### config.mk
export PLATFORM = asap7
export DESIGN_NAME = wd_bus_sequencer
export DESIGN_NICKNAME = d
export VERILOG_FILES = /design/src/rtl/wd_bus_sequencer.sv
export SDC_FILE = /design/constraint.sdc
export NUM_CORES = 1
export LEC_CHECK = 0
export BUFFER_PORTS_ARGS = -buffer_cell BUFx2_ASAP7_75t_R
export CAP_MARGIN = 15
export CORE_ASPECT_RATIO = 1.5
export CORE_MARGIN = 1
export CORE_UTILIZATION = 55
export CORNER = WC
export CTS_CLUSTER_DIAMETER = 8
export DETAILED_ROUTE_END_ITERATION = 8
export PLACE_DENSITY = 0.79
export SETUP_SLACK_MARGIN = 15.0
export SLEW_MARGIN = 20
export SYNTH_ARGS = -nofsm -noshare
export SYNTH_HDL_FRONTEND = slang
export SYNTH_SLANG_ARGS = --single-unit
### constraint.sdc
# times in ps, capacitances in fF
create_clock -name i_clk -period 1400 [get_ports i_clk]
set_input_delay 140 -clock i_clk [delete_from_list [all_inputs] [get_ports i_clk]]
set_output_delay 140 -clock i_clk [all_outputs]
set_load 5 [all_outputs]
### src/rtl/wd_bus_sequencer.sv
// -----------------------------------------------------------------------------
// wd_bus_sequencer
// Sole master of the watchdog ABUS/DBUS write port. Arbitrates between an
// internal auto-service timer, a manual service requester and a configuration
// requester, and emits the unlock-key-then-data write sequence followed by one
// idle recovery cycle.
//
// Ports
//   i_clk          clock, rising edge
//   i_rst          synchronous active-high reset
//   i_srv_req      level service request, held until o_srv_ack
//   i_cfg_req      level configuration request, held until o_cfg_ack/o_cfg_err
//   i_cfg_addr     configuration target address (stable while i_cfg_req)
//   i_cfg_data     configuration data (stable while i_cfg_req)
//   i_auto_en      auto-service timer enable
//   i_auto_period  auto-service period in cycles, 0 disables the timer
//   o_abus         watchdog address bus
//   o_dbus         watchdog data bus
//   o_busy         sequence in progress (KEY, DATA or RECOVER bus cycle)
//   o_srv_ack      manual service completed (DATA cycle)
//   o_cfg_ack      configuration write completed (DATA cycle)
//   o_cfg_err      configuration request to the reserved status address
//   o_auto_miss    auto period expired while the previous one was unserved
// All outputs are registered from the current state, so a bus cycle appears
// one clock after the state that produces it.
// -----------------------------------------------------------------------------
module wd_bus_sequencer #(
    parameter int unsigned CNT_W = 16
) (
    input  logic             i_clk,
    input  logic             i_rst,
    input  logic             i_srv_req,
    input  logic             i_cfg_req,
    input  logic [1:0]       i_cfg_addr,
    input  logic [7:0]       i_cfg_data,
    input  logic             i_auto_en,
    input  logic [CNT_W-1:0] i_auto_period,
    output logic [1:0]       o_abus,
    output logic [7:0]       o_dbus,
    output logic             o_busy,
    output logic             o_srv_ack,
    output logic             o_cfg_ack,
    output logic             o_cfg_err,
    output logic             o_auto_miss
);

    localparam logic [7:0] UNLOCK_KEY = 8'h5A;
    localparam logic [1:0] SRVC_ADDR  = 2'b11;
    localparam logic [7:0] SRVC_DATA  = 8'h01;
    localparam logic [7:0] IDLE_DATA  = 8'h00;
    localparam logic [1:0] STAT_ADDR  = 2'b10;
    localparam logic [1:0] IDLE_ADDR  = 2'b00;

    typedef enum logic [1:0] {
        ST_IDLE    = 2'd0,
        ST_KEY     = 2'd1,
        ST_DATA    = 2'd2,
        ST_RECOVER = 2'd3
    } state_t;

    typedef enum logic [1:0] {
        TX_AUTO = 2'd0,
        TX_SRV  = 2'd1,
        TX_CFG  = 2'd2
    } txn_t;

    state_t           r_state;
    state_t           w_state_nxt;
    txn_t             r_txn;
    txn_t             w_txn_nxt;
    logic [1:0]       r_addr;
    logic [1:0]       w_addr_nxt;
    logic [7:0]       r_data;
    logic [7:0]       w_data_nxt;
    logic [CNT_W-1:0] r_cnt;
    logic [CNT_W-1:0] w_cnt_nxt;
    logic             r_auto_pend;
    logic             w_auto_pend_nxt;

    logic [1:0]       w_abus;
    logic [7:0]       w_dbus;
    logic             w_busy;
    logic             w_srv_ack;
    logic             w_cfg_ack;
    logic             w_cfg_err;
    logic             w_auto_miss;
    logic             w_svc_done;
    logic             w_timer_on;
    logic             w_wrap;

    // State register
    always_ff @(posedge i_clk) begin
        if (i_rst) begin
            r_state <= ST_IDLE;
        end else begin
            r_state <= w_state_nxt;
        end
    end

    // Arbitration, next state and bus cycle decode for the current state
    always_comb begin
        w_state_nxt = r_state;
        w_txn_nxt   = r_txn;
        w_addr_nxt  = r_addr;
        w_data_nxt  = r_data;
        w_abus      = IDLE_ADDR;
        w_dbus      = IDLE_DATA;
        w_busy      = 1'b0;
        w_srv_ack   = 1'b0;
        w_cfg_ack   = 1'b0;
        w_cfg_err   = 1'b0;
        w_svc_done  = 1'b0;

        case (r_state)
            ST_IDLE: begin
                if (r_auto_pend) begin
                    w_txn_nxt   = TX_AUTO;
                    w_addr_nxt  = SRVC_ADDR;
                    w_data_nxt  = SRVC_DATA;
                    w_state_nxt = ST_KEY;
                end else if (i_srv_req) begin
                    w_txn_nxt   = TX_SRV;
                    w_addr_nxt  = SRVC_ADDR;
                    w_data_nxt  = SRVC_DATA;
                    w_state_nxt = ST_KEY;
                end else if (i_cfg_req) begin
                    // The status address belongs to the watchdog itself
                    if (i_cfg_addr == STAT_ADDR) begin
                        w_cfg_err = 1'b1;
                    end else begin
                        w_txn_nxt   = TX_CFG;
                        w_addr_nxt  = i_cfg_addr;
                        w_data_nxt  = i_cfg_data;
                        w_state_nxt = ST_KEY;
                    end
                end
            end
            ST_KEY: begin
                w_abus      = r_addr;
                w_dbus      = UNLOCK_KEY;
                w_busy      = 1'b1;
                w_state_nxt = ST_DATA;
            end
            ST_DATA: begin
                w_abus      = r_addr;
                w_dbus      = r_data;
                w_busy      = 1'b1;
                w_srv_ack   = (r_txn == TX_SRV);
                w_cfg_ack   = (r_txn == TX_CFG);
                w_svc_done  = (r_txn != TX_CFG);
                w_state_nxt = ST_RECOVER;
            end
            ST_RECOVER: begin
                w_busy      = 1'b1;
                w_state_nxt = ST_IDLE;
            end
            default: begin
                w_state_nxt = ST_IDLE;
            end
        endcase
    end

    // Auto-service timer; a service completing this cycle satisfies any
    // expiry seen in the same cycle, so it neither sets pending nor misses
    always_comb begin
        w_timer_on      = i_auto_en && (i_auto_period != '0);
        w_wrap          = w_timer_on && (r_cnt >= (i_auto_period - CNT_W'(1)));
        w_cnt_nxt       = r_cnt + CNT_W'(1);
        w_auto_pend_nxt = r_auto_pend;
        w_auto_miss     = 1'b0;

        if (!w_timer_on || w_svc_done || w_wrap) begin
            w_cnt_nxt = '0;
        end

        if (w_svc_done) begin
            w_auto_pend_nxt = 1'b0;
        end else if (w_wrap) begin
            w_auto_pend_nxt = 1'b1;
            w_auto_miss     = r_auto_pend;
        end
    end

    // Transaction latch, timer and registered outputs
    always_ff @(posedge i_clk) begin
        if (i_rst) begin
            r_txn       <= TX_AUTO;
            r_addr      <= IDLE_ADDR;
            r_data      <= IDLE_DATA;
            r_cnt       <= '0;
            r_auto_pend <= 1'b0;
            o_abus      <= IDLE_ADDR;
            o_dbus      <= IDLE_DATA;
            o_busy      <= 1'b0;
            o_srv_ack   <= 1'b0;
            o_cfg_ack   <= 1'b0;
            o_cfg_err   <= 1'b0;
            o_auto_miss <= 1'b0;
        end else begin
            r_txn       <= w_txn_nxt;
            r_addr      <= w_addr_nxt;
            r_data      <= w_data_nxt;
            r_cnt       <= w_cnt_nxt;
            r_auto_pend <= w_auto_pend_nxt;
            o_abus      <= w_abus;
            o_dbus      <= w_dbus;
            o_busy      <= w_busy;
            o_srv_ack   <= w_srv_ack;
            o_cfg_ack   <= w_cfg_ack;
            o_cfg_err   <= w_cfg_err;
            o_auto_miss <= w_auto_miss;
        end
    end

endmodule
Word-level counts from Yosys, hierarchy flattened
Cells that the tools add are included.

operators by class
  add/sub/neg operators = 2
  magnitude comparators = 1
  equal/unequal tests = 10
  mux-type cells = 21
  bitwise operators = 5
  reductions and logical operators = 18

operators by type and width
  kind                                                 count
  2-to-1 mux 8 bit                                     4
  2-to-1 mux 2 bit                                     12
  adder 16 x 1 -> 16 bit (second input constant)       1
  greater-or-equal comparator 16 bit                   1
  case mux 8 bit (2 select lines)                      1
  nonzero test 16 bit                                  1
  subtractor 16 x 1 -> 16 bit (second input constant)  1
  OR reduction 2 bit                                   5
  == test 2 bit (second input constant)                4
  inequality test 4 bit (second input constant)        2
  case mux 2 bit (4 select lines)                      1
  OR reduction 3 bit                                   2
  NOT 1 bit                                            5
  OR reduction 5 bit                                   1
  == test 2 x 1 -> 1 bit (second input constant)       2
  2-to-1 mux 1 bit                                     3
  inequality test 3 bit (second input constant)        1
  AND reduction 3 bit                                  1
  nonzero test 3 bit                                   1
  logical AND 1 bit                                    2
  logical NOT 2 bit                                    1
  logical OR 1 bit                                     2
  inequality test 2 bit (second input constant)        1
  AND reduction 2 bit                                  1
  logical NOT 1 bit                                    1

storage, ports and cells
  flip-flop bits (word level) = 46
  bits of input ports = 31
  logic and storage cells = 70

Depth between registers and ports, before layout
Gate-level depths: netlist of run 1.

  depth after elaboration = 6
  gate-level depth with buffers = 12
  mapped depth without buffers = 8

Worst setup path after synthesis of run 1
Ideal clock, no wire load.

  path type = input-to-reg
  from = input i_auto_period[4]
  to = register r_auto_pend
  library setup time = 29.8 ps
  data arrival time = 683.4 ps
  data required time = 1370.2 ps
  setup slack = 686.8 ps
  stages = 12
  cells stage by stage = BUFx6f OR4x2 OR2x2 BUFx6f OR4x1 OR4x1 AO32x1 OR3x1 OA211x2 BUFx6f BUFx12f OAI22x1

on the way
  word-level cells in the longest chain between the ends = 3

RTL lines
  element                                                                  RTL line  source
  start: declaration                                                       37        input logic [CNT_W-1:0] i_auto_period,
  subtractor 16 x 1 -> 16 bit or nonzero test 16 bit (tied branches)       167, 166
  greater-or-equal comparator 16 bit or logical AND 1 bit (tied branches)  167, 166
  logical AND 1 bit (*)                                                    167       w_wrap = w_timer_on && (r_cnt >= (i_auto_period - CNT_W'(1)));
  end signal: assignment                                                   204       r_auto_pend <= w_auto_pend_nxt;
  end: declaration                                                         77        logic r_auto_pend;

Mark *: on every way between the ends. The rest lies on a longest branch, timed or not.
A chain may end at the register's enable or synchronous reset.

Final worst setup path of run 1
  from = input i_auto_period[3]
  to = register r_auto_pend

Same word-level chain as after synthesis.

==> results of run 1 <==
flip-flops by register name, summed over array words and instances (netlist names), 2 cells and up:
name / flops
r_addr: 2
o_abus: 2
r_state: 2
o_dbus: 8
r_cnt: 16
r_txn: 2
r_data: 8
power groups by stage:
| stage | clock network [mW] | logic (mW) | registers, mW |
|---|---|---|---|
| global placement | 0 | 0.0101 | 0.0342 |
| detailed placement | 0 | 0.0102 | 0.0343 |
| CTS | 0.0137 | 0.0102 | 0.0330 |
| finish | 0.0134 | 0.0102 | 0.0329 |
| global route | 0.0146 | 0.0108 | 0.0330 |
| floorplan | 0 | 0.00797 | 0.0341 |
cell type report:
type,count,area [um2]
Tap cell,76,2.22
Clock buffer,7,0.510
Sequential cell,46,13.4
Multi-Input combinational cell,192,21.9
Clock inverter,1,0.0729
Fill cell,406,26.7
Timing Repair Buffer,45,3.28
Inverter,52,2.27
metrics by stage:
stage / worst slack [ps] / total power, mW / hold slack [ps] / utilization, % / cells
after detailed placement: 621 / 0.0444 / 81.1 / 61.2 / 411
after floorplan: 687 / 0.0421 / 75.7 / - / 308
after global placement: 624 / 0.0443 / 80.7 / 61.2 / 411
final: 701 / 0.0565 / 72.4 / 62.0 / 419
after CTS: 707 / 0.0569 / 74.2 / 62.0 / 419
after global routing: 695 / 0.0584 / 71.6 / 62.0 / 419
Yosys cell counts (9+ instances only):
cell type	n	share of area, %
BUFx2	13	2.4
OR3x1	16	3.6
AND4x1	9	2.3
DFFHQNx1	46	34
NOR2x1	14	3.1
OR4x1	9	2.3
AND2x2	15	3.3
NAND2x1	9	2.0
OAI21x1	13	3.9
XNOR2x2	11	4.5
INVx1	52	5.8
path summary, 6_finish.rpt:
check	slack, ps	from	end	cells after the start
max	701	i_auto_period[3]	r_auto_pend	9
min	72	r_addr[1]	o_abus[1]	1
max reg2reg	742	r_cnt[0]	r_cnt[15]	8
min reg2reg	72	r_addr[1]	o_abus[1]	1
per-layer routing:
| metal | global-route usage, % | vias up |
|---|---|---|
| M7 | 0 | - |
| M6 | 0 | 0 |
| M5 | 2.33 | 0 |
| M4 | 2.51 | 28 |
| M3 | 16.3 | 121 |
| M2 | 14.3 | 1420 |
| M1 | - | 1129 |
cells by family after synthesis:
group	after synthesis	share of synthesized area, %
AO/OA/AOI/OAI	66	21.5
XOR/XNOR	17	6.94
adder cells (fa/ha/maj)	1	0.334
buffers and inverters	70	10.2
flip-flops	46	34.1
AND/OR/NAND/NOR	108	26.9
==> reports/summary.md, run 1 <==
Prevailing post-synth register cell: DFFHQNx1. Buffers inserted to repair hold after CTS numbered 0. The clock period could shrink to 699 ps. The logs give 0 for the total count of hold-check failures in the final report and 623 um for the total routed wirelength. Leakage power figure: 495 nW. Traced cell by cell, the critical path runs through BUFx2 -> OR4x1 -> OR2x2 -> OR4x1 -> OR4x1 -> AO32x1 -> OR3x1 -> OA211x2 -> OAI22x1.

Buffers inserted during clock tree synthesis total 5. The tools report the number of rows in the core area as 38. At the worst endpoint, the required time is 1456 ps. Of the total power, the share spent switching nets is 26.9%. The vertical die dimension is 12.4 um.

For this run, the top clock speed supported by timing is 1430 MHz. The H-tree was split into 2 levels. In this run the deepest clock path goes through 2 buffers. The highest layer touched by signal routing is M5. The run gives 0 as the number of slew-limit violations in the final report. The worst path buffer plus inverter count came out at 1. Measured against its own limit, the worst slew margin works out to 44.4%. After detailed routing, the number of vias per cell comes to 6.44. The cell sitting at the root of the clock tree is a BUFx2.

The run gives 110 um2 as the area of the die. In this run the worst path has a maximum fanout of 18. The cell with the most instances on the worst path was OR4x1. The tools report the largest net degree at the start of global routing as 19. The critical path in this run is classified as in -> reg. Routability-driven placement finished with a final weighted congestion of 0.530. The first global-routing pass estimated 1070 um of wire. In the final timing run, aggregate negative setup slack is 0 ps.

The clock network accounts for 23.7% of the total power. The initial utilization of the core area, before any placement, comes to 55.8%. Synthesized netlist cell count: 308. In the final design database the tool counted 373 nets.

Worst setup skew after layout: 8.13 ps. The tree built by TritonCTS fans out to 46 sinks. The share of synthesized registers carrying an async set or reset is 0%. Summed over all nets, the switching power comes to 15.2 uW. For the share of the yosys chip area belonging to registers, the log shows 34.1%. Sequential cells burn 58.3% of the power. The count of state elements after synthesis was 46.

For the remaining antenna violation count after routing, the log shows 0. For the worst setup path, the data arrival time is 755 ps. The total number of yosys warnings is 1, and the number of vias in the routed layout is 2698.

The cell area that synthesis handed to floorplanning was 39.3 um2. The M3 layer wire length in the routed design was 330 um; the global routing usage summed across all routing layers was 7.31%. Combinational logic is responsible for 18.0% of the overall power. Transition at the pin with the smallest max-transition slack: 178 ps. The post-cts repair resize count came out at 0.

The critical path's top delay family is simple AND/OR/NAND/NOR gates. The area growth from synthesis to layout is 11.1%. The post-CTS repair timing setup buffer count was 0; the share of post-route cells with drive strength above 1 was 36.7%. The clock-pin slew on the worst setup and hold paths works out to 61 ps. For the global-route congestion overflow total, the log shows 0. In this design, the stage delay of the slowest critical-path cell is 124 ps. For this run, design rule violations remaining after detail routing come to 0. The core box area was 70.4 um2; the number of detailed-route iterations in the first pass was 4. The final-report setup violation count is 0. Nature of the critical path endpoint: a register.

Input and output buffers added on the ports amount to 45. The number of nets produced by synthesis is 339, and the clock latency on the worst-skew pair is 82 ps. The run gives 46 as the count of pins on the block boundary. The logs give 0.431 mV for the peak supply drop and 43.6 um2 for the post-route cell area. The share of the clock period used by the worst path was 49.9%. The launching element type of the critical path was a primary input.

The internal power of the cells totals 40.9 uW. Summing all placed instances gives a cell area of 43.1 um2. After synthesis, the netlist uses 41 different library cells.

The tool flagged a number of max-cap violations equal to 0. For this block, the initial DRC count from the detailed router was 44. Setup repair after global routing left no endpoint under its margin. The average routed wire per standard cell came out at 1.49 um. In the layout the commonest cells are INVx1, BUFx2, DFFHQNx1. The wire length on M4 is 48 um, and the number of global-route vias before repair is 2628.

The repair_antennas step left the layout with diodes totalling 0. For this block, wires on M2 add up to 221 um. The die is 8.90 um wide. Once detailed placement completed, the half-perimeter wirelength came to 488 um.

The flow ran to the end, and the final reports show no timing, DRC or antenna violations. The kind of path behind the tightest hold check is reg -> reg. For this design, the slowest cell found on the critical path is OR4x1.

TritonCTS built the clock tree. The power per standard cell area was 1300 nW/um2. The synthesized area per cell is 0.128 um2.
Note: power is estimated with default switching activity, not from simulation.
==> run 2: changes to the inputs <==
--- a/config.mk
+++ b/config.mk
@@ -5,15 +5,16 @@
 export SDC_FILE = /design/constraint.sdc
 export NUM_CORES = 1
 export LEC_CHECK = 0
+export ABC_AREA = 1
 export BUFFER_PORTS_ARGS = -buffer_cell BUFx2_ASAP7_75t_R
 export CAP_MARGIN = 15
 export CORE_ASPECT_RATIO = 1.5
 export CORE_MARGIN = 1
-export CORE_UTILIZATION = 55
+export CORE_UTILIZATION = 53
 export CORNER = WC
 export CTS_CLUSTER_DIAMETER = 8
 export DETAILED_ROUTE_END_ITERATION = 8
-export PLACE_DENSITY = 0.79
+export PLACE_DENSITY = 0.78
 export SETUP_SLACK_MARGIN = 15.0
 export SLEW_MARGIN = 20
 export SYNTH_ARGS = -nofsm -noshare
==> constraint.sdc (replaced) <==
# times in ps, capacitances in fF
create_clock -name i_clk -period 590 [get_ports i_clk]
set_input_delay 59 -clock i_clk [delete_from_list [all_inputs] [get_ports i_clk]]
set_output_delay 59 -clock i_clk [all_outputs]
set_load 5 [all_outputs]
==> reports/summary.md, run 2 <==
Prevailing post-synth register cell: DFFHQNx1 (unchanged). The fraction of synthesized cell area taken by the top area cell type is 29.3% (was 34.1%), and the number of slew-limit violations in the final report is 0 (unchanged). The worst-case reg-to-reg path depth is 12 (was 8).

The M3 layer wire length in the routed design came out at 357 um (was 330 um). The run gives 355 (was 308) as the synthesized netlist cell count. The number of instances on the worst hold path was 2 (was 1). The worst-case hold path end point was r_data[0] (was o_abus[1]). The total negative slack for setup checks is 0 ps (unchanged), and the M3 usage is 15.4% (was 16.3%). Commonest cells in the netlist: INVx1, DFFHQNx1, NOR2x1 (was INVx1, DFFHQNx1, OR3x1). Peak fanout along the critical path: 4 (was 18).

The run gives 0 (unchanged) as the remaining antenna violation count after routing. The nature of the critical path endpoint is a register (unchanged). The tools report the count of fill cells added during filler insertion as 464 (was 406). The relative max-transition margin is 63.0% (was 44.4%). The number of vias in the routed layout was 2766 (was 2698); the wire length on M4 was 46 um (was 48 um). The total number of yosys warnings was 1 (unchanged); the post-route cell area was 52.7 um2 (was 43.6 um2).

The most area-hungry cell type in the Yosys netlist was DFFHQNx1 (unchanged). The post-synthesis to final-layout area growth came out at 15.0% (was 11.1%). Clock-pin slew on the worst setup and hold paths: 40 ps (was 61 ps). Regs by FF count: r_cnt: 16 flops, o_dbus: 8 flops, r_data: 8 flops (unchanged). The post-CTS repair timing setup buffer count came out at 0 (unchanged). The data arrival at the endpoint of the critical path is 581 ps (was 755 ps). The endpoint of the worst-slack reg-to-reg timing path is r_cnt[13] (was r_cnt[15]). The total count of hold-check failures in the final report was 0 (unchanged); the number of nets produced by synthesis was 386 (was 339). The deepest clock path buffer count came out at 2 (unchanged). Most frequent cells in the layout: INVx1, BUFx2, DFFHQNx1 (unchanged). The global routing usage on M4 was 2.62% (was 2.51%); the leakage power figure was 594 nW (was 495 nW).

Based on the critical path, the design can be clocked at up to 1920 MHz. The utilization after layout was 63.0% (was 62.0%); the power per standard cell area was 2980 nW/um2 (was 1300 nW/um2). The share of post-route cells with drive strength above 1 is 32.9% (was 36.7%). The largest net degree at the start of global routing was 21 (was 19); the minimum setup slack in the final design was 69.2 ps (was 701 ps).

The count of state elements after synthesis is 46 (unchanged). The width of the chip is 9.59 um (was 8.90 um), and the vias per cell is 5.62 (was 6.44). The global placement routability congestion is 0.558 (was 0.530). The effective utilization at floorplan was 54.8% (was 55.8%). Setup repair after global routing left no endpoint under its margin. The number of I/O port buffers is 45 (unchanged), and the share of synthesized registers carrying an async set or reset is 0% (unchanged). The tools report the count of pins on the block boundary as 46 (unchanged). The number of flip-flops under the largest register name came out at 16 (unchanged). The run finished with clean final reports. The minimum clock period is 521 ps.

Total routed wire length on the M2 layer: 226 um (was 221 um). For the total routed wirelength, the log shows 653 um (was 623 um). Vertical die dimension: 13.4 um (was 12.4 um).

The transition at the pin with the smallest max-transition slack was 119 ps (was 178 ps). The post-cts repair resize count came out at 0 (unchanged). The clock latency on the worst-skew pair came out at 82 ps (about the same). The final layout net count is 440 (was 373).

The number of global-route vias before repair is 2844 (was 2628). The global routing usage summed across all routing layers came out at 6.80% (was 7.31%). The area of the die was 128 um2 (was 110 um2). For the worst setup skew after layout, the log shows 5.59 ps (was 8.13 ps). The dominant cell by count in the synthesized netlist was INVx1 (unchanged). The DRC violation count after routing was 0 (unchanged). The run gives 0 (unchanged) as the antenna diode instance count. Category of the most critical setup path: reg -> reg (was in -> reg). The tools report the final non-filler cell total as 492 (was 419). The register ranked first by flip-flop count is r_cnt (unchanged).

The initial detailed-routing violation count came out at 14 (was 44). The core box area was 83.7 um2 (was 70.4 um2). The layer carrying the most global-route usage is M3 (unchanged).

The synthesized area per cell was 0.129 um2 (was 0.128 um2). The post-placement cell area is 51.6 um2 (was 43.1 um2). The startpoint of the most critical register-to-register path was r_cnt[0] (unchanged). The commonest non-fill, non-tap cell in the layout is INVx1. Root buffer cell: BUFx4 (was BUFx2). Setup slack at placement: 5.43 ps (was 621 ps).

The logs give 41 (was 38) for the number of rows in the core area and 69 ps (was 742 ps) for the reg-to-reg setup timing slack. The hold path startpoint is i_cfg_data[0] (was r_addr[1]). Hold slack: 6.98 ps (was 72.4 ps). For the peak supply drop, the log shows 1.89 mV (was 0.431 mV).

The run gives 30 (was 41) as the number of distinct library cell variants in the gate-level netlist after synthesis. The TritonCTS buffer count was 5 (unchanged); the average routed wire per standard cell was 1.33 um (was 1.49 um). Number of cells in the design after placement: 483 (was 411). Synth area leaders: DFFHQNx1, NOR3x2, INVx1 (was DFFHQNx1, INVx1, XNOR2x2).

The maximum level of the CTS H-tree is 2 (unchanged), and the global-route congestion overflow total is 0 (unchanged). Required time reported for the critical path endpoint: 650 ps (was 1456 ps). Of the available clock period, the critical path in the final layout requires 88.3%.

The global-route wire length before repair came out at 1160 um (was 1070 um). Launching element type of the critical path: a register (was a primary input). For the final-report setup violation count, the log shows 0 (unchanged). TritonCTS built the clock tree. The run gives 29.3% (was 34.1%) as the share of the yosys chip area belonging to registers.

The logs give 45.8 um2 (was 39.3 um2) for the area of the mapped netlist and 46 (unchanged) for the number of clock sinks seen by CTS. Power after layout: 157 uW (was 56.5 uW). The logs give 571 um (was 488 um) for the sum of net half-perimeters after detailed placement and 12.7% (was 14.3%) for the fraction of M2 tracks used by global routing. Number of detailed-route iterations in the first pass: 2 (was 4).

Kind of path behind the tightest hold check: in -> reg (was reg -> reg). The max capacitance violation total is 0 (unchanged).
==> run 2: kinds of logic (layout without fill, tap and decap cells) <==
logic type	Yosys count	in the layout	share of synthesized area (%)
simple gates	138	138	37.7
buf+inv	82	137	8.78
compound gates	70	70	17.7
flops	46	46	29.3
xor+xnor	16	16	5.63
fa+ha+maj	3	3	0.859
==> run 2: critical path, cell delays in order (launching register included) <==
cell and delay (ps):
DFFHQNx1 97, NOR2x1 32, AND2x2 39, NAND2x1 24
NOR2x1 28, NAND2x1 30, NOR2x1 30, NAND2x1 31
NOR2x1 27, AND2x2 47, NAND2x1 37, XOR2x2 54
NOR3x2 20
==> run 2: repair_timing <==
action / 4_1_cts / 5_1_grt
hold buffers: 1 / 0
endpoints found under the hold margin: 2 / 0
setup endpoints to repair: 0 / 0
==> run 2: how the worst max path moves through the flow <==
stage	startpoint	endpoint	slack (ps)
2_1_floorplan	i_auto_period[0]	r_cnt[10]	43
3_3_place_gp	i_auto_period[4]	r_cnt[14]	8
3_5_place_dp	i_auto_period[4]	r_cnt[3]	5
4_1_cts	r_cnt[0]	r_cnt[13]	67
5_1_grt	r_cnt[0]	r_cnt[13]	46
6_report	r_cnt[0]	r_cnt[13]	69
==> run 2: layer usage <==
layer	vias to the layer above	part of all wire (%)
M3	86	55
M7	-	0
M6	0	0
M2	1435	35
M1	1218	-
M4	27	7.0
M5	0	3.4
==> run 2: final cells by class <==
type                    instances  area [um2]  area share, %
flip-flops and latches         46        13.4           25.4
inverters                      74        3.25           6.17
repair buffers                 55        4.18           7.93
clock inverters                 1      0.0729          0.138
multi-input cells             227        28.4           53.9
clock buffers                   7        1.02           1.94
well taps                      82        2.39           4.53
==> run 2: report_power, final <==
| part | internal [mW] | switching [mW] |
|---|---|---|
| Combinational | 0.0118 | 0.0171 |
| Sequential | 0.0762 | 0.00140 |
| Clock | 0.0271 | 0.0227 |
